$ cat config.mk
export PLATFORM = ihp-sg13g2
export DESIGN_NAME = dlf_iir_seq_flat
export DESIGN_NICKNAME = d
export VERILOG_FILES = /design/src/rtl/dlf_iir_seq_pkg.sv /design/src/rtl/dlf_iir_seq_if.sv /design/src/rtl/dlf_iir_seq_coef_regfile.sv /design/src/rtl/dlf_iir_seq.sv /design/src/flat_wrapper.sv
export SDC_FILE = /design/constraint.sdc
export NUM_CORES = 1
export LEC_CHECK = 0
export BUFFER_PORTS_ARGS = -buffer_cell sg13g2_buf_2
export CAP_MARGIN = 25
export CORE_ASPECT_RATIO = 1.4
export CORE_MARGIN = 24
export CORE_UTILIZATION = 25
export DETAILED_ROUTE_END_ITERATION = 12
export MAX_ROUTING_LAYER = Metal4
export REMOVE_ABC_BUFFERS = 1
export SKIP_LAST_GASP = 1
export SYNTH_ARGS = -nofsm -noshare
export SYNTH_HDL_FRONTEND = slang
export SYNTH_SLANG_ARGS = --single-unit
export TNS_END_PERCENT = 50
$ cat constraint.sdc
create_clock -name clk -period 8 [get_ports clk]
set_input_delay 0.8 -clock clk [delete_from_list [all_inputs] [get_ports clk]]
set_output_delay 0.8 -clock clk [all_outputs]
set_load 0.005 [all_outputs]
$ cat src/rtl/dlf_iir_seq_pkg.sv
// Shared types and constants for the ADPLL loop filter: width helpers,
// reset coefficients, coefficient address map and the sequencer states.
package dlf_pkg;

    localparam int DEF_COEF_W = 20;

    // Reset coefficients, Q2.18
    localparam logic [DEF_COEF_W-1:0] DEF_B0 = 20'h00A00;
    localparam logic [DEF_COEF_W-1:0] DEF_B1 = 20'h00A63;
    localparam logic [DEF_COEF_W-1:0] DEF_B2 = 20'hFF6C5;
    localparam logic [DEF_COEF_W-1:0] DEF_B3 = 20'hFF662;
    localparam logic [DEF_COEF_W-1:0] DEF_A1 = 20'h96E98;
    localparam logic [DEF_COEF_W-1:0] DEF_A2 = 20'h2D1AF;
    localparam logic [DEF_COEF_W-1:0] DEF_A3 = 20'hFBFC3;

    typedef enum logic [1:0] {S_IDLE, S_MAC, S_OUT} state_t;

    function automatic int coef_w(int int_w, int frac_w);
        return int_w + frac_w;
    endfunction

    function automatic int acc_w(int in_w, int out_w, int cw, int guard);
        return ((in_w > out_w) ? in_w : out_w) + 1 + cw + guard;
    endfunction

    // Address map: b0..bORDER first, then a1..aORDER
    function automatic int b_addr(int k);
        return k;
    endfunction

    function automatic int a_addr(int order, int k);
        return order + k;
    endfunction

    function automatic logic [DEF_COEF_W-1:0] def_coef(int order, int addr);
        logic [DEF_COEF_W-1:0] c;
        c = '0;
        if (addr <= order) begin
            case (addr)
                0:       c = DEF_B0;
                1:       c = DEF_B1;
                2:       c = DEF_B2;
                3:       c = DEF_B3;
                default: c = '0;
            endcase
        end else begin
            case (addr - order)
                1:       c = DEF_A1;
                2:       c = DEF_A2;
                3:       c = DEF_A3;
                default: c = '0;
            endcase
        end
        return c;
    endfunction

endpackage

$ cat src/rtl/dlf_iir_seq_if.sv
// Sample handshake, coefficient write port and DCO word output of the loop filter.
interface dlf_iir_seq_if #(
    parameter int IN_W   = 8,
    parameter int OUT_W  = 8,
    parameter int COEF_W = 20,
    parameter int AW     = 3
);
    logic                     in_valid;
    logic                     in_ready;
    logic [IN_W-1:0]          master_in;
    logic                     lead;
    logic                     hold;
    logic                     coef_wr_en;
    logic [AW-1:0]            coef_wr_addr;
    logic signed [COEF_W-1:0] coef_wr_data;
    logic                     coef_wr_err;
    logic                     out_valid;
    logic [OUT_W-1:0]         slave_out;
    logic                     sat_flag;

    modport slave (
        input  in_valid, master_in, lead, hold, coef_wr_en, coef_wr_addr, coef_wr_data,
        output in_ready, coef_wr_err, out_valid, slave_out, sat_flag
    );

    modport master (
        output in_valid, master_in, lead, hold, coef_wr_en, coef_wr_addr, coef_wr_data,
        input  in_ready, coef_wr_err, out_valid, slave_out, sat_flag
    );
endinterface

$ cat src/rtl/dlf_iir_seq_coef_regfile.sv
// Coefficient store: b0..bORDER, a1..aORDER with reset defaults; writes are
// refused while the sequencer is busy or the address is out of range.
module dlf_coef_regfile
    import dlf_pkg::*;
#(
    parameter int ORDER  = 3,
    parameter int COEF_W = 20,
    parameter int AW     = $clog2(2*ORDER+1)
) (
    input  logic                     clk,
    input  logic                     rstn,
    input  logic                     wr_en,
    input  logic [AW-1:0]            wr_addr,
    input  logic signed [COEF_W-1:0] wr_data,
    input  logic                     busy,
    output logic                     wr_err,
    input  logic [AW-1:0]            rd_addr,
    output logic signed [COEF_W-1:0] rd_data
);
    localparam int NREG = 2*ORDER + 1;

    logic signed [COEF_W-1:0] regs [NREG];
    logic                     wr_ok;

    assign wr_ok = !busy && (int'(wr_addr) < NREG);

    always_ff @(posedge clk) begin
        if (!rstn) begin
            wr_err <= 1'b0;
            for (int i = 0; i < NREG; i++)
                regs[i] <= COEF_W'($signed(def_coef(ORDER, i)));
        end else begin
            wr_err <= wr_en && !wr_ok;
            for (int i = 0; i < NREG; i++)
                if (wr_en && wr_ok && wr_addr == AW'(i))
                    regs[i] <= wr_data;
        end
    end

    always_comb begin
        rd_data = '0;
        for (int i = 0; i < NREG; i++)
            if (rd_addr == AW'(i))
                rd_data = regs[i];
    end

endmodule

$ cat src/rtl/dlf_iir_seq.sv
// ADPLL loop filter: IIR of order ORDER evaluated with one shared MAC,
// one product per cycle, then rounding, saturation and clamp to the DCO word.
module dlf_iir_seq
    import dlf_pkg::*;
#(
    parameter int IN_W        = 8,
    parameter int OUT_W       = 8,
    parameter int ORDER       = 3,
    parameter int COEF_INT_W  = 2,
    parameter int COEF_FRAC_W = 18,
    parameter int ACC_GUARD   = 4
) (
    input  logic          clk,
    input  logic          rstn,
    dlf_iir_seq_if.slave  bus
);
    localparam int COEF_W = coef_w(COEF_INT_W, COEF_FRAC_W);
    localparam int ACC_W  = acc_w(IN_W, OUT_W, COEF_W, ACC_GUARD);
    localparam int AW     = $clog2(2*ORDER+1);
    localparam int DW     = ((IN_W > OUT_W) ? IN_W : OUT_W) + 1;
    localparam int PW     = DW + COEF_W;
    localparam int YW     = ACC_W - COEF_FRAC_W;
    localparam logic [AW-1:0]          LAST = AW'(2*ORDER);
    localparam logic signed [ACC_W-1:0] RND = ACC_W'(1) << (COEF_FRAC_W-1);
    localparam logic signed [YW-1:0]   Y_HI = YW'(2**OUT_W - 1);
    localparam logic signed [YW-1:0]   Y_LO = ~Y_HI;

    state_t                   state, nstate;
    logic [AW-1:0]            idx;
    logic signed [ACC_W-1:0]  acc, acc_rnd, prod_ext;
    logic signed [IN_W:0]     x_cur, x_in;
    logic                     hold_q;
    logic signed [IN_W:0]     xh [ORDER];
    logic signed [OUT_W:0]    yh [ORDER];
    logic signed [DW-1:0]     opnd;
    logic                     sub;
    logic signed [COEF_W-1:0] coef;
    logic signed [PW-1:0]     prod;
    logic signed [YW-1:0]     y_full;
    logic signed [OUT_W:0]    y_sat;
    logic                     y_ovf, y_clip;
    logic [OUT_W-1:0]         y_out;
    logic                     accept;

    assign bus.in_ready = (state == S_IDLE);
    assign accept       = bus.in_valid && bus.in_ready;
    assign x_in         = bus.lead ? $signed({1'b0, bus.master_in})
                                   : -$signed({1'b0, bus.master_in});

    dlf_coef_regfile #(.ORDER(ORDER), .COEF_W(COEF_W), .AW(AW)) u_coef (
        .clk     (clk),
        .rstn    (rstn),
        .wr_en   (bus.coef_wr_en),
        .wr_addr (bus.coef_wr_addr),
        .wr_data (bus.coef_wr_data),
        .busy    (!bus.in_ready),
        .wr_err  (bus.coef_wr_err),
        .rd_addr (idx),
        .rd_data (coef)
    );

    always_ff @(posedge clk) begin
        if (!rstn) state <= S_IDLE;
        else       state <= nstate;
    end

    always_comb begin
        nstate = state;
        case (state)
            S_IDLE:  if (accept) nstate = bus.hold ? S_OUT : S_MAC;
            S_MAC:   if (idx == LAST) nstate = S_OUT;
            S_OUT:   nstate = S_IDLE;
            default: nstate = S_IDLE;
        endcase
    end

    // Data operand follows the coefficient address map; feedback terms subtract
    always_comb begin
        opnd = DW'(x_cur);
        sub  = 1'b0;
        for (int k = 1; k <= ORDER; k++) begin
            if (idx == AW'(b_addr(k))) opnd = DW'(xh[k-1]);
            if (idx == AW'(a_addr(ORDER, k))) begin
                opnd = DW'(yh[k-1]);
                sub  = 1'b1;
            end
        end
    end

    assign prod     = coef * opnd;
    assign prod_ext = ACC_W'(prod);
    assign acc_rnd  = acc + RND;
    assign y_full   = acc_rnd[ACC_W-1:COEF_FRAC_W];

    always_comb begin
        y_ovf = 1'b0;
        y_sat = y_full[OUT_W:0];
        if (y_full > Y_HI) begin
            y_sat = {1'b0, {OUT_W{1'b1}}};
            y_ovf = 1'b1;
        end else if (y_full < Y_LO) begin
            y_sat = {1'b1, {OUT_W{1'b0}}};
            y_ovf = 1'b1;
        end
        y_clip = y_sat[OUT_W];
        y_out  = y_clip ? '0 : y_sat[OUT_W-1:0];
    end

    always_ff @(posedge clk) begin
        if (!rstn) begin
            idx           <= '0;
            acc           <= '0;
            x_cur         <= '0;
            hold_q        <= 1'b0;
            bus.out_valid <= 1'b0;
            bus.slave_out <= '0;
            bus.sat_flag  <= 1'b0;
            for (int k = 0; k < ORDER; k++) begin
                xh[k] <= '0;
                yh[k] <= '0;
            end
        end else begin
            bus.out_valid <= 1'b0;
            case (state)
                S_IDLE: if (accept) begin
                    x_cur  <= x_in;
                    hold_q <= bus.hold;
                    acc    <= '0;
                    idx    <= '0;
                end
                S_MAC: begin
                    acc <= sub ? acc - prod_ext : acc + prod_ext;
                    idx <= idx + 1'b1;
                end
                S_OUT: begin
                    bus.out_valid <= 1'b1;
                    bus.sat_flag  <= 1'b0;
                    // A held sample leaves every piece of filter state untouched
                    if (!hold_q) begin
                        xh[0] <= x_cur;
                        yh[0] <= y_sat;
                        for (int k = 1; k < ORDER; k++) begin
                            xh[k] <= xh[k-1];
                            yh[k] <= yh[k-1];
                        end
                        bus.slave_out <= y_out;
                        bus.sat_flag  <= y_ovf | y_clip;
                    end
                end
                default: ;
            endcase
        end
    end

endmodule

$ cat src/flat_wrapper.sv
// flat-port wrapper written by rule: the top's interface ports become plain ports
module dlf_iir_seq_flat import dlf_pkg::*;
#(
    parameter int IN_W        = 8,
    parameter int OUT_W       = 8,
    parameter int ORDER       = 3,
    parameter int COEF_INT_W  = 2,
    parameter int COEF_FRAC_W = 18,
    parameter int ACC_GUARD   = 4
)
  (clk, rstn, bus_in_valid, bus_master_in, bus_lead, bus_hold, bus_coef_wr_en, bus_coef_wr_addr, bus_coef_wr_data, bus_in_ready, bus_coef_wr_err, bus_out_valid, bus_slave_out, bus_sat_flag);
  dlf_iir_seq_if #(.IN_W(IN_W), .OUT_W(OUT_W), .COEF_W(20), .AW(3)) bus_i ();
  input  logic clk;
  input  logic rstn;
  input wire logic [$bits(bus_i.in_valid)-1:0] bus_in_valid;
  input wire logic [$bits(bus_i.master_in)-1:0] bus_master_in;
  input wire logic [$bits(bus_i.lead)-1:0] bus_lead;
  input wire logic [$bits(bus_i.hold)-1:0] bus_hold;
  input wire logic [$bits(bus_i.coef_wr_en)-1:0] bus_coef_wr_en;
  input wire logic [$bits(bus_i.coef_wr_addr)-1:0] bus_coef_wr_addr;
  input wire logic [$bits(bus_i.coef_wr_data)-1:0] bus_coef_wr_data;
  output wire logic [$bits(bus_i.in_ready)-1:0] bus_in_ready;
  output wire logic [$bits(bus_i.coef_wr_err)-1:0] bus_coef_wr_err;
  output wire logic [$bits(bus_i.out_valid)-1:0] bus_out_valid;
  output wire logic [$bits(bus_i.slave_out)-1:0] bus_slave_out;
  output wire logic [$bits(bus_i.sat_flag)-1:0] bus_sat_flag;
  assign bus_i.in_valid = bus_in_valid;
  assign bus_i.master_in = bus_master_in;
  assign bus_i.lead = bus_lead;
  assign bus_i.hold = bus_hold;
  assign bus_i.coef_wr_en = bus_coef_wr_en;
  assign bus_i.coef_wr_addr = bus_coef_wr_addr;
  assign bus_i.coef_wr_data = bus_coef_wr_data;
  assign bus_in_ready = bus_i.in_ready;
  assign bus_coef_wr_err = bus_i.coef_wr_err;
  assign bus_out_valid = bus_i.out_valid;
  assign bus_slave_out = bus_i.slave_out;
  assign bus_sat_flag = bus_i.sat_flag;
  dlf_iir_seq #(.IN_W(IN_W), .OUT_W(OUT_W), .ORDER(ORDER), .COEF_INT_W(COEF_INT_W), .COEF_FRAC_W(COEF_FRAC_W), .ACC_GUARD(ACC_GUARD)) u_core (.clk(clk), .rstn(rstn), .bus(bus_i));
endmodule
# Yosys cells after proc, flatten, opt, wreduce, memory -nomap -nowiden
# Memories as Yosys holds them, arrays and structs flattened.
# Index checks and enable logic that the tools add are counted.
# totals
ff_bits	59
mem_bits_rw	194
in_bits	37
output_inout_bits	12
wordCells	144
memories	3
# mem_list
name	words	width	rd	rd_clocked_by_memory_dff	wr	line	source
u_core.u_coef.regs	7	20	7	0	7	dlf_iir_seq_coef_regfile.sv:22	logic signed [COEF_W-1:0] regs [NREG];
u_core.xh	3	9	3	0	3	dlf_iir_seq.sv:33	logic signed [IN_W:0] xh [ORDER];
u_core.yh	3	9	3	0	3	dlf_iir_seq.sv:34	logic signed [OUT_W:0] yh [ORDER];
# op_classes
addsub	5
multipliers	1
magnitude_cmp	3
eq_ne	16
n_mux	72
bitwise	15
n_reduce_logical	20
# op_table
op	count
$mux 20	14
$mux 9	15
$mux 33	2
$pmux 33 s2	1
$add 33x19->33 const B	1
$add 33x29->33	1
$mux 1	33
$sub 33x29->33	1
$mul 20x9->29	1
$eq 3x3->1 const B	6
$gt 15x9->1 const B	1
$lt 15x9->1 const B	1
$or 1x1->1	14
$eq 3x2->1 const B	4
$logic_and 1x1->1	11
$neg 8->9	1
$mux 8	1
$reduce_and 2->1	4
$eq 3x1->1 const B	2
$logic_not 3->1	2
$mux 2	3
$pmux 3 s2	1
$pmux 2 s2	1
$add 3x1->3 const B	1
other kinds (10)	10

# Longest topological paths before layout
# Gate-level depths: netlist of the first run.
# depth
depth_word	12
mapped_depth	54
depth_no_buf	37

# Modules after synthesis
# Synthesis of the first run repeated with hierarchy kept, for this count alone.
# hier_totals
hier_cells	3546
hier_area_um2	45500.0
# modules_own_cells
mod	instances	cells_each	area_each_um2	seq_area_each_um2
dlf_iir_seq	1	2792	32426.4	5486.7
dlf_coef_regfile	1	754	13073.6	6907.4

# Worst setup path before layout of the first run
# Ideal clock, no wire load.
# synth_timing
path_type	reg-to-reg
startpoint	reg u_core.idx[0]
endpoint	reg u_core.acc[32]
setup_ps	119
arrival_ps	5724
required_time_ps	7881
setup_slack_ps	2157
path_stages_with_launch	50
path_buffers	12
period_less_slack_ps	5843
cell_sequence	dfrbpq_1 > buf_16 > buf_16 > buf_16 > inv_2 > mux4_1 > a221oi_1 > or2_1 > buf_4 > nor2_1 > xnor2_1 > and3_1 > buf_2 > or3_1 > buf_2 > mux2_1 > nor4_2 > xor2_1 > (+14 left out) > nand3_1 > a21o_2 > buf_8 > a21oi_1 > or2_1 > buf_4 > a21o_1 > a221oi_1 > a221oi_1 > o21ai_1 > buf_2 > o21ai_1 > nand4_1 > nand3_1 > buf_4 > mux2_1 > or3_1 > nand3_1
# synth_between
elab_chain_cells	12
elab_cells_between_ends	28
cone_classes	add/sub (2); mul (1); eq/ne (6); mux (18); reduce/logical (1)
# synth_rtl
element	line	source
start, declared	dlf_iir_seq.sv:29	logic [AW-1:0] idx;
start signal, assigned	dlf_iir_seq.sv:133	idx <= idx + 1'b1;
$logic_not 3->1	dlf_iir_seq_coef_regfile.sv:43	if (rd_addr == AW'(i))
$mux 20 (7 in series)	dlf_iir_seq_coef_regfile.sv:43	
$mul 20x9->29	dlf_iir_seq.sv:90	assign prod = coef * opnd;
$add 33x29->33 or $sub 33x29->33 (tied branches)	dlf_iir_seq.sv:132	acc <= sub ? acc - prod_ext : acc + prod_ext;
$mux 33 *	dlf_iir_seq.sv:132	
$pmux 33 s2 *	dlf_iir_seq.sv:124	case (state)
end signal, assigned	dlf_iir_seq.sv:132	
end, declared	dlf_iir_seq.sv:30	logic signed [ACC_W-1:0] acc, acc_rnd, prod_ext;
# Mark *: on every way between the ends. The rest lies on a longest branch, timed or not.
# A chain may end at the register's enable or synchronous reset.

# Final worst setup path of the first run
# Same ends and word-level chain as after synthesis.

==> impl_metrics.json, run 1 <==
{
  "rows": 133,
  "final_net_count": 3862,
  "synth_top_flop_cell": "dfrbpq_1",
  "ctsRootBufferMaster": "buf_16",
  "reg2reg_slack_ns": 0.79,
  "synth_cell_type_count": 42,
  "crit_slowest_cell": "a221oi_1",
  "r2r_cells": 39,
  "ys_warn_count": 1,
  "hold_buffers": 0,
  "worst_slack_ns": 0.790,
  "hold_path.class": "reg2reg",
  "slowest_delay_ns": 0.42,
  "yosysTopAreaCell": "dfrbpq_1",
  "worstSetupStartpoint": "u_core.idx[0]",
  "postCtsSetupBuffers": 0,
  "finalHoldWorstSlack_ns": 0.278,
  "fin_crit_ns": 7.21,
  "power_density_nw_per_um2": 83.3,
  "post-place-ws_ns": 0.808,
  "grt-ovfl-total": 0,
  "drt_wl_total_um": 104000,
  "drive_above_1_share_pct": 3.40,
  "setup_viol": 0,
  "syn_area_um2": 46100,
  "postLayoutCellArea_um2": 48000,
  "clk_pin_slew_ns": 0.02,
  "critical_path.max_fanout": 8,
  "htreeDepth": 3,
  "outcome": "complete, no violations",
  "synthTopCellsByArea": "dfrbpq_1 27%, xnor2_1 7.9%, o21ai_1 7.4%",
  "critPathArrivalTime_ns": 7.36,
  "syn_avg_cell_area_um2": 12.6,
  "avgViaCountPerCell": 6.55,
  "endpoint_kind": "flop",
  "antenna_found_initial": 0,
  "slew_viol_final": 0,
  "grt_pass1_wl_um": 159000,
  "drv_fanout": 0,
  "die_y_um": 556,
  "place_area_um2": 46100,
  "dieWidth_um": 411,
  "yosysSeqAreaShare_pct": 26.9,
  "clock_path_buffers": 3,
  "rr_startpoint": "u_core.idx[0]",
  "drt-pass1-iter-count": 5,
  "port_buffers": 48,
  "num_io_pins": 49,
  "slew_headroom_pct": 54.0,
  "track_usage_pct": 7.87,
  "synth_most_common_cell": "nand2_1",
  "required_ns": 8.15,
  "maxCapViolCount": 0,
  "fill_cells": 12700,
  "grt_pass1_vias": 23300,
  "syn_inst": 3674,
  "critical_path_class": "reg2reg",
  "start_util_pct": 25.3,
  "grt_max_degree": 9,
  "synth.top_cell.area_share_pct": 26.9,
  "antenna_cells": 0,
  "drc": 0,
  "via_count": 25000,
  "dieArea_um2": 229000,
  "gp_congestion": 0.573,
  "vdd_drop_max_uv": 3250,
  "cts_tree": "done",
  "hold_viol": 0,
  "drtIter0Drc": 1625,
  "avgRoutedWirePerCell_um": 27.3,
  "finalClockSkew_ns": 0.00807,
  "drt.antenna.violating_nets": 0,
  "tightest_slew_ns": 1.15,
  "setup_tns_ns": 0,
  "ys_ff_latch": 253,
  "regToRegEndpoint": "u_core.acc[32]",
  "crit_path_frequent_cell": "o21ai_1",
  "cts_buffers": 41,
  "synthTopCellsByCount": "416 x nand2_1, 385 x nor2_1, 377 x o21ai_1",
  "cts.sinks": 253,
  "insertion_delay_ns": 0.27,
  "dp_hpwl_um": 86000,
  "cts_resized": 0,
  "core_area_um2": 182000,
  "crit_path_end": "u_core.acc[32]",
  "area_growth_pct": 3.96,
  "fmax_mhz": 139,
  "n_tap_cell": 0,
  "crit_path_start_kind": "flop",
  "finalCritPeriodShare_pct": 90.1,
  "p_leak_nw": 8560,
  "rsz0062_at_grt": "no"
}
[power breakdown]
| group | internal (mW) | switching [mW] |
|---|---|---|
| Sequential | 1.71 | 0.0215 |
| Clock | 0.747 | 0.397 |
| Combinational | 0.416 | 0.691 |
[how the worst min path moves through the flow]
stage                                       start                 endpoint  slack [ns]  depth (start not counted)
final                     u_core.bus.slave_out[6]  u_core.bus.slave_out[6]        0.28                          2
after global routing      u_core.bus.slave_out[3]  u_core.bus.slave_out[3]        0.30                          2
after CTS                 u_core.bus.slave_out[6]  u_core.bus.slave_out[6]        0.29                          2
after detailed placement  u_core.bus.slave_out[0]  u_core.bus.slave_out[0]        0.28                          2
after global placement    u_core.bus.slave_out[0]  u_core.bus.slave_out[0]        0.27                          2
after floorplan           u_core.bus.slave_out[0]  u_core.bus.slave_out[0]        0.27                          2
[layout make-up]
| class | count | area (um2) | share of cell area (%) |
|---|---|---|---|
| clock buffers | 41 | 1860 | 3.88 |
| clock inverters | 2 | 12.7 | 0.0265 |
| inverters | 156 | 860 | 1.79 |
| multi-input cells | 2838 | 28900 | 60.2 |
| flip-flops and latches | 253 | 12400 | 25.8 |
| tie cells | 253 | 1840 | 3.83 |
| repair buffers | 282 | 2140 | 4.46 |
[cell families (layout without fill, tap and decap cells)]
family	count (synthesis)	after routing	share of synthesized area (%)
simple gates	1444	1444	26.5
compound gates	952	952	21.0
buf+inv	582	481	10.6
xor+xnor	359	359	11.3
flops	253	253	26.9
mux	83	83	3.79
other cells	1	253	0.0157
[placed cells by master, fill, tap and decap left out, drive strengths merged, types with 28 or more instances in the layout]
| cell type | n |
|---|---|
| dfrbpq | 253 |
| nor2 | 392 |
| mux2 | 71 |
| o21ai | 377 |
| xnor2 | 252 |
| tiehi | 253 |
| a221oi | 87 |
| or2 | 67 |
| xor2 | 107 |
| a21oi | 281 |
| a21o | 79 |
| buf | 323 |
| nand4 | 30 |
| nand2b | 66 |
| nor3 | 132 |
| nor2b | 75 |
| inv | 158 |
| nand3 | 84 |
| or3 | 28 |
| and3 | 28 |
| nand2 | 417 |
| a22oi | 128 |
| and2 | 63 |
[registers in the layout, indices dropped and copies added, names as in the netlist]
register / cells
u_core.hold_q: 1
u_core.u_coef.regs: 140
u_core.x_cur: 9
u_core.bus.out_valid: 1
u_core.bus.slave_out: 8
u_core.bus.sat_flag: 1
u_core.idx: 3
u_core.xh: 27
u_core.state: 2
u_core.yh: 27
u_core.u_coef.wr_err: 1
u_core.acc: 33
[through the flow]
| step | util, % | cells | power, mW |
|---|---|---|---|
| after floorplan | - | 3500 | 2.58 |
| after global placement | 25.3 | 3782 | 2.83 |
| after detailed placement | 25.3 | 3782 | 2.85 |
| after CTS | 26.3 | 3825 | 3.99 |
| after global routing | 26.3 | 3825 | 4.17 |
| final | 26.3 | 3825 | 3.99 |
[routing by layer]
layer	vias to the layer above	routed length (um)	track usage [%]
Metal5	-	0	-
Metal4	0	6520	0.283
Metal3	856	40800	8.03
Metal2	11600	56900	15.3
Metal1	12600	-	-
[worst max-delay path: cells and delay by family (launching register included)]
| family | cells | cell delay, ns |
|---|---|---|
| multiplexers | 4 | 0.82 |
| XOR/XNOR | 1 | 0.27 |
| AND/OR/NAND/NOR | 13 | 2.00 |
| flip-flops | 1 | 0.20 |
| buffers and inverters | 4 | 0.93 |
| AO/OA/AOI/OAI | 17 | 2.87 |
Power figures use the tool's default switching activity.
==> run 2, diff against run 1 <==
--- a/config.mk
+++ b/config.mk
@@ -5,14 +5,13 @@
 export SDC_FILE = /design/constraint.sdc
 export NUM_CORES = 1
 export LEC_CHECK = 0
-export BUFFER_PORTS_ARGS = -buffer_cell sg13g2_buf_2
+export BUFFER_PORTS_ARGS = -buffer_cell sg13g2_buf_4
 export CAP_MARGIN = 25
 export CORE_ASPECT_RATIO = 1.4
 export CORE_MARGIN = 24
 export CORE_UTILIZATION = 25
 export DETAILED_ROUTE_END_ITERATION = 12
 export MAX_ROUTING_LAYER = Metal4
-export REMOVE_ABC_BUFFERS = 1
 export SKIP_LAST_GASP = 1
 export SYNTH_ARGS = -nofsm -noshare
 export SYNTH_HDL_FRONTEND = slang
==> run 2 against run 1 <==
Net effect:
- routed wire length rose by 0.42%
- largest cell class unchanged
- hold slack gained 0.0069 ns
- critical path type unchanged
- power is 0.15% higher
- critical endpoint unchanged
- largest power group unchanged
- highest routed layer unchanged
- sequential power is essentially flat
- clock power barely moved
==> impl_metrics.json, run 2 (same netlist as run 1, synthesis figures left out) <==
{
  "critical_path.max_fanout": 8,
  "avgRoutedWirePerCell_um": 27.3,
  "drt-metal2-wl_um": 55900,
  "drc": 0,
  "dp_hpwl_um": 87300,
  "outcome": "complete, no violations",
  "crit_path_frequent_cell": "o21ai_1",
  "utilization_pct": 26.5,
  "antenna_found_initial": 0,
  "tightest_slew_ns": 0.959,
  "drv_fanout": 0,
  "reg_top3": "u_core.u_coef.regs: 140 flops, u_core.acc: 33 flops",
  "hold_path.class": "reg2reg",
  "dieArea_um2": 229000,
  "p_clk_share_pct": 28.7,
  "rr_startpoint": "u_core.idx[0]",
  "final_net_count": 3866,
  "drive_above_1_share_pct": 3.47,
  "area_growth_pct": 4.60,
  "cts_buffers": 41,
  "regToRegEndpoint": "u_core.acc[32]",
  "regMostFlops": "u_core.u_coef.regs",
  "finalHoldWorstSlack_ns": 0.285,
  "gp_congestion": 0.619,
  "rsz0062_at_grt": "no",
  "metal3_length_um": 39800,
  "p_seq_share_pct": 43.4,
  "cts_resized": 0,
  "clock_path_buffers": 3,
  "track_usage_pct": 7.93,
  "start_util_pct": 25.3,
  "critical_path_class": "reg2reg",
  "ctsRootBufferMaster": "buf_16",
  "slew_headroom_pct": 61.8,
  "p_leak_nw": 8530,
  "reg2reg_slack_ns": 0.60,
  "endpoint_kind": "flop",
  "critPathArrivalTime_ns": 7.56,
  "drtIter0Drc": 1996,
  "fmax_mhz": 135,
  "port_buffers": 48,
  "drt-pass1-iter-count": 7,
  "die_y_um": 556,
  "htreeDepth": 3,
  "dieWidth_um": 411,
  "hold_end": "u_core.bus.slave_out[5]",
  "internal_power_mw": 2.88,
  "required_ns": 8.16,
  "p_switching_mw": 1.11,
  "postCtsSetupBuffers": 0,
  "finalCritPeriodShare_pct": 92.5,
  "grt-ovfl-total": 0,
  "mostFrequentLayoutCells": "416 x nand2_1, 385 x nor2_1, 377 x o21ai_1",
  "power.total_mw": 4.00,
  "r2r_cells": 38,
  "hold_buffers": 0,
  "hold_viol": 0,
  "slew_viol_final": 0,
  "crit_path_start_kind": "flop",
  "final_common_cell": "nand2_1",
  "power_density_nw_per_um2": 82.9,
  "antenna_cells": 0,
  "pwr-share-comb_pct": 27.9,
  "setup_viol": 0,
  "grt_max_degree": 9,
  "num_io_pins": 49,
  "insertion_delay_ns": 0.28,
  "hold_depth": 2,
  "grt_pass1_wl_um": 159000,
  "avgViaCountPerCell": 6.52,
  "largest_reg_flops": 140,
  "slowest_delay_ns": 0.60,
  "n_tap_cell": 0,
  "switching_share_pct": 27.8,
  "via_count": 25000,
  "finalClockSkew_ns": 0.0137,
  "drt.antenna.violating_nets": 0,
  "drt_wl_total_um": 105000,
  "setup_tns_ns": 0,
  "cts.sinks": 253,
  "grt_pass1_vias": 23400,
  "maxCapViolCount": 0,
  "clk_pin_slew_ns": 0.03,
  "vdd_drop_max_uv": 8460,
  "metal4_length_um": 9080,
  "fin_crit_ns": 7.40,
  "min-delay-start": "u_core.bus.slave_out[5]",
  "cts_tree": "done",
  "rows": 133,
  "crit_slowest_cell": "o21ai_1",
  "core_area_um2": 182000
}
[run 2: changes by cell type in the layout (fill, tap and decap cells not counted)]
cell / change
buf_4: +48
buf_2: -45
buf_1: +1
[run 2: area by class of cell]
| cell class | instances | area [um2] |
|---|---|---|
| Sequential cell | 253 | 12400 |
| Inverter | 156 | 860 |
| Fill cell | 12700 | 134000 |
| Timing Repair Buffer | 286 | 2430 |
| Tie cell | 253 | 1840 |
| Multi-Input combinational cell | 2838 | 28900 |
| Clock inverter | 2 | 12.7 |
| Clock buffer | 41 | 1860 |
[run 2: worst max path at each step]
stage | startpoint | to | slack (ns) | depth (start not counted)
final | u_core.idx[0] | u_core.acc[32] | 0.60 | 38
after global routing | u_core.idx[0] | u_core.acc[32] | 0.03 | 40
after CTS | u_core.idx[0] | u_core.acc[32] | 0.65 | 39
after detailed placement | u_core.idx[0] | u_core.acc[32] | 0.69 | 39
after global placement | u_core.idx[0] | u_core.acc[32] | 0.80 | 39
after floorplan | u_core.idx[0] | u_core.acc[32] | 2.16 | 49
[run 2: stage by stage]
step / instance area, um2 / setup WS (ns) / cells
after global routing: 48300 / 0.0301 / 3829
after detailed placement: 46400 / 0.692 / 3786
after floorplan: 48000 / 2.16 / 3926
after global placement: 46400 / 0.802 / 3786
final: 48300 / 0.599 / 3829
after CTS: 48300 / 0.651 / 3829
[run 2: critical path, delay by kind of cell (launching register included)]
kind                   cells  cell delay [ns]
flip-flops                 1             0.23
AND/OR/NAND/NOR            8             1.20
AO/OA/AOI/OAI             18             3.36
XOR/XNOR                   8             1.71
buffers and inverters      2             0.39
multiplexers               2             0.37
[run 2: per-layer routing]
layer	GRT usage [%]	vias up	share of wire, %
Metal1	-	12600	-
Metal2	15.3	11400	53
Metal3	7.87	966	38
Metal4	0.664	0	8.7
Metal5	-	-	0
[run 2: power groups by stage]
stage	registers [mW]	clock network [mW]	logic (mW)
6_report	1.74	1.15	1.12
5_1_grt	1.74	1.20	1.23
4_1_cts	1.74	1.15	1.11
3_5_place_dp	1.75	0	1.11
3_3_place_gp	1.75	0	1.09
2_1_floorplan	1.74	0	0.930
==> run 3, diff against run 2 <==
--- a/config.mk
+++ b/config.mk
@@ -8,10 +8,10 @@
 export BUFFER_PORTS_ARGS = -buffer_cell sg13g2_buf_4
 export CAP_MARGIN = 25
 export CORE_ASPECT_RATIO = 1.4
-export CORE_MARGIN = 24
 export CORE_UTILIZATION = 25
 export DETAILED_ROUTE_END_ITERATION = 12
 export MAX_ROUTING_LAYER = Metal4
+export SETUP_SLACK_MARGIN = 0.1
 export SKIP_LAST_GASP = 1
 export SYNTH_ARGS = -nofsm -noshare
 export SYNTH_HDL_FRONTEND = slang
==> run 3 against run 2 <==
Net effect:
- maximum frequency rose by 1.3%
- critical path depth increased by 3
- non-clock buffer count rose by 2
- largest power group unchanged
==> impl_metrics.json, run 3 (same netlist as run 1, synthesis figures left out) <==
{
  "maxCapViolCount": 0,
  "utilization_pct": 26.3,
  "hold_end": "u_core.bus.slave_out[0]",
  "track_usage_pct": 8.44,
  "insertion_delay_ns": 0.29,
  "outcome": "complete, no violations",
  "cts_resized": 0,
  "gp_congestion": 0.597,
  "area_growth_pct": 4.66,
  "critical_path_class": "reg2reg",
  "rr_startpoint": "u_core.idx[1]",
  "via_count": 25100,
  "fin_crit_ns": 7.30,
  "grt_pass1_wl_um": 159000,
  "vdd_drop_max_uv": 1750,
  "reg2reg_slack_ns": 0.70,
  "dieArea_um2": 216000,
  "hold_path.class": "reg2reg",
  "grt_max_degree": 9,
  "cts_tree": "done",
  "hold_viol": 0,
  "endpoint_kind": "flop",
  "finalClockSkew_ns": 0.0180,
  "largest_reg_flops": 140,
  "htreeDepth": 3,
  "worstSetupStartpoint": "u_core.idx[1]",
  "rows": 134,
  "metal4_length_um": 8810,
  "cts_buffers": 41,
  "slew_headroom_pct": 65.3,
  "drv_fanout": 0,
  "required_ns": 8.17,
  "slew_viol_final": 0,
  "drive_above_1_share_pct": 3.42,
  "drt-pass1-iter-count": 5,
  "final_net_count": 3868,
  "top_layer": "Metal4",
  "avgRoutedWirePerCell_um": 27.3,
  "final_common_cell": "nand2_1",
  "metal3_length_um": 39900,
  "cts.sinks": 253,
  "rsz0062_at_grt": "no",
  "grt_pass1_vias": 23300,
  "grt-ovfl-total": 0,
  "avgViaCountPerCell": 6.56,
  "tightest_slew_ns": 0.871,
  "mostFrequentLayoutCells": "416 x nand2_1, 385 x nor2_1, 377 x o21ai_1",
  "critPathArrivalTime_ns": 7.47,
  "drt.antenna.violating_nets": 0,
  "crit_buf_inv": 4,
  "min-delay-start": "u_core.bus.slave_out[0]",
  "start_util_pct": 25.1,
  "finalCritPeriodShare_pct": 91.3,
  "cp_top_family": "compound AO/OA/AOI/OAI gates",
  "regToRegEndpoint": "u_core.acc[32]",
  "p_leak_nw": 8600,
  "drtIter0Drc": 1767,
  "port_buffers": 48,
  "critical_path.max_fanout": 8,
  "dp_hpwl_um": 86900,
  "die_y_um": 543,
  "num_io_pins": 49,
  "clk_pin_slew_ns": 0.03,
  "drc": 0,
  "fmax_mhz": 137,
  "core_area_um2": 184000,
  "crit_slowest_cell": "o21ai_1",
  "ctsRootBufferMaster": "buf_16",
  "antenna_found_initial": 0,
  "reg_top3": "u_core.u_coef.regs: 140 flops, u_core.acc: 33 flops",
  "n_tap_cell": 0,
  "fill_cells": 12800,
  "power_density_nw_per_um2": 83.0,
  "setup_tns_ns": 0,
  "drt-metal2-wl_um": 56100,
  "regMostFlops": "u_core.u_coef.regs",
  "drt_wl_total_um": 105000,
  "r2r_cells": 41,
  "hold_depth": 2,
  "clock_path_buffers": 3,
  "crit_path_start_kind": "flop",
  "slowest_delay_ns": 0.37,
  "dieWidth_um": 398,
  "antenna_cells": 0,
  "crit_path_frequent_cell": "o21ai_1",
  "setup_viol": 0
}
## run 3: cell types whose count changed in the layout (fill, tap and decap cells not counted)
cell,change
inv_1,-1
buf_2,-3
buf_8,+1
buf_1,+4
buf_4,+1
inv_2,-1
## run 3: per-stage QoR
step	power, mW	hold WS [ns]	cell area, um2	setup slack, ns	instances
finish	4.01	0.287	48300	0.697	3830
global route	4.19	0.311	48300	0.133	3830
CTS	4.01	0.289	48300	0.503	3826
detailed placement	2.86	0.280	46400	0.546	3784
global placement	2.84	0.275	46400	0.604	3784
floorplan	2.67	0.270	48000	2.16	3926
## run 3: worst max path at each step
stage                                end  slack, ns  cells past startpoint
after floorplan           u_core.acc[32]       2.16                     49
after global placement    u_core.acc[32]       0.60                     40
after detailed placement  u_core.acc[32]       0.55                     40
after CTS                 u_core.acc[32]       0.50                     40
after global routing      u_core.acc[32]       0.13                     41
final                     u_core.acc[32]       0.70                     41
## run 3: metal layers
layer,track usage [%],up-vias
Metal1,-,12700
Metal4,0.761,0
Metal5,-,-
Metal2,16.2,11500
Metal3,8.34,937
## run 3: report_power, final
group	internal (mW)	total, mW	switching, mW
combinational	0.421	1.12	0.694
clock	0.755	1.16	0.395
sequential	1.71	1.74	0.0226
## run 3: tightest hold or removal path, delay by kind of cell, from the launching register on
family	cells	cell delay [ns]
AOI/OAI and AO/OA	1	0.04
and+or+nand+nor	1	0.04
DFF	1	0.17
## run 3: area by class of cell
| cell class | count | area (um2) | area share [%] |
|---|---|---|---|
| tie | 253 | 1840 | 3.80 |
| sequential | 253 | 12400 | 25.7 |
| clock buffer | 42 | 1880 | 3.90 |
| multi-input combinational | 2838 | 28900 | 59.8 |
| timing repair buffer | 288 | 2450 | 5.08 |
| inverter | 156 | 860 | 1.78 |
## run 3: timing repair
item,4_1_cts,5_1_grt
hold endpoints to repair,0,0
setup endpoints to repair,0,5
hold buffers,0,0
setup buffers,0,4
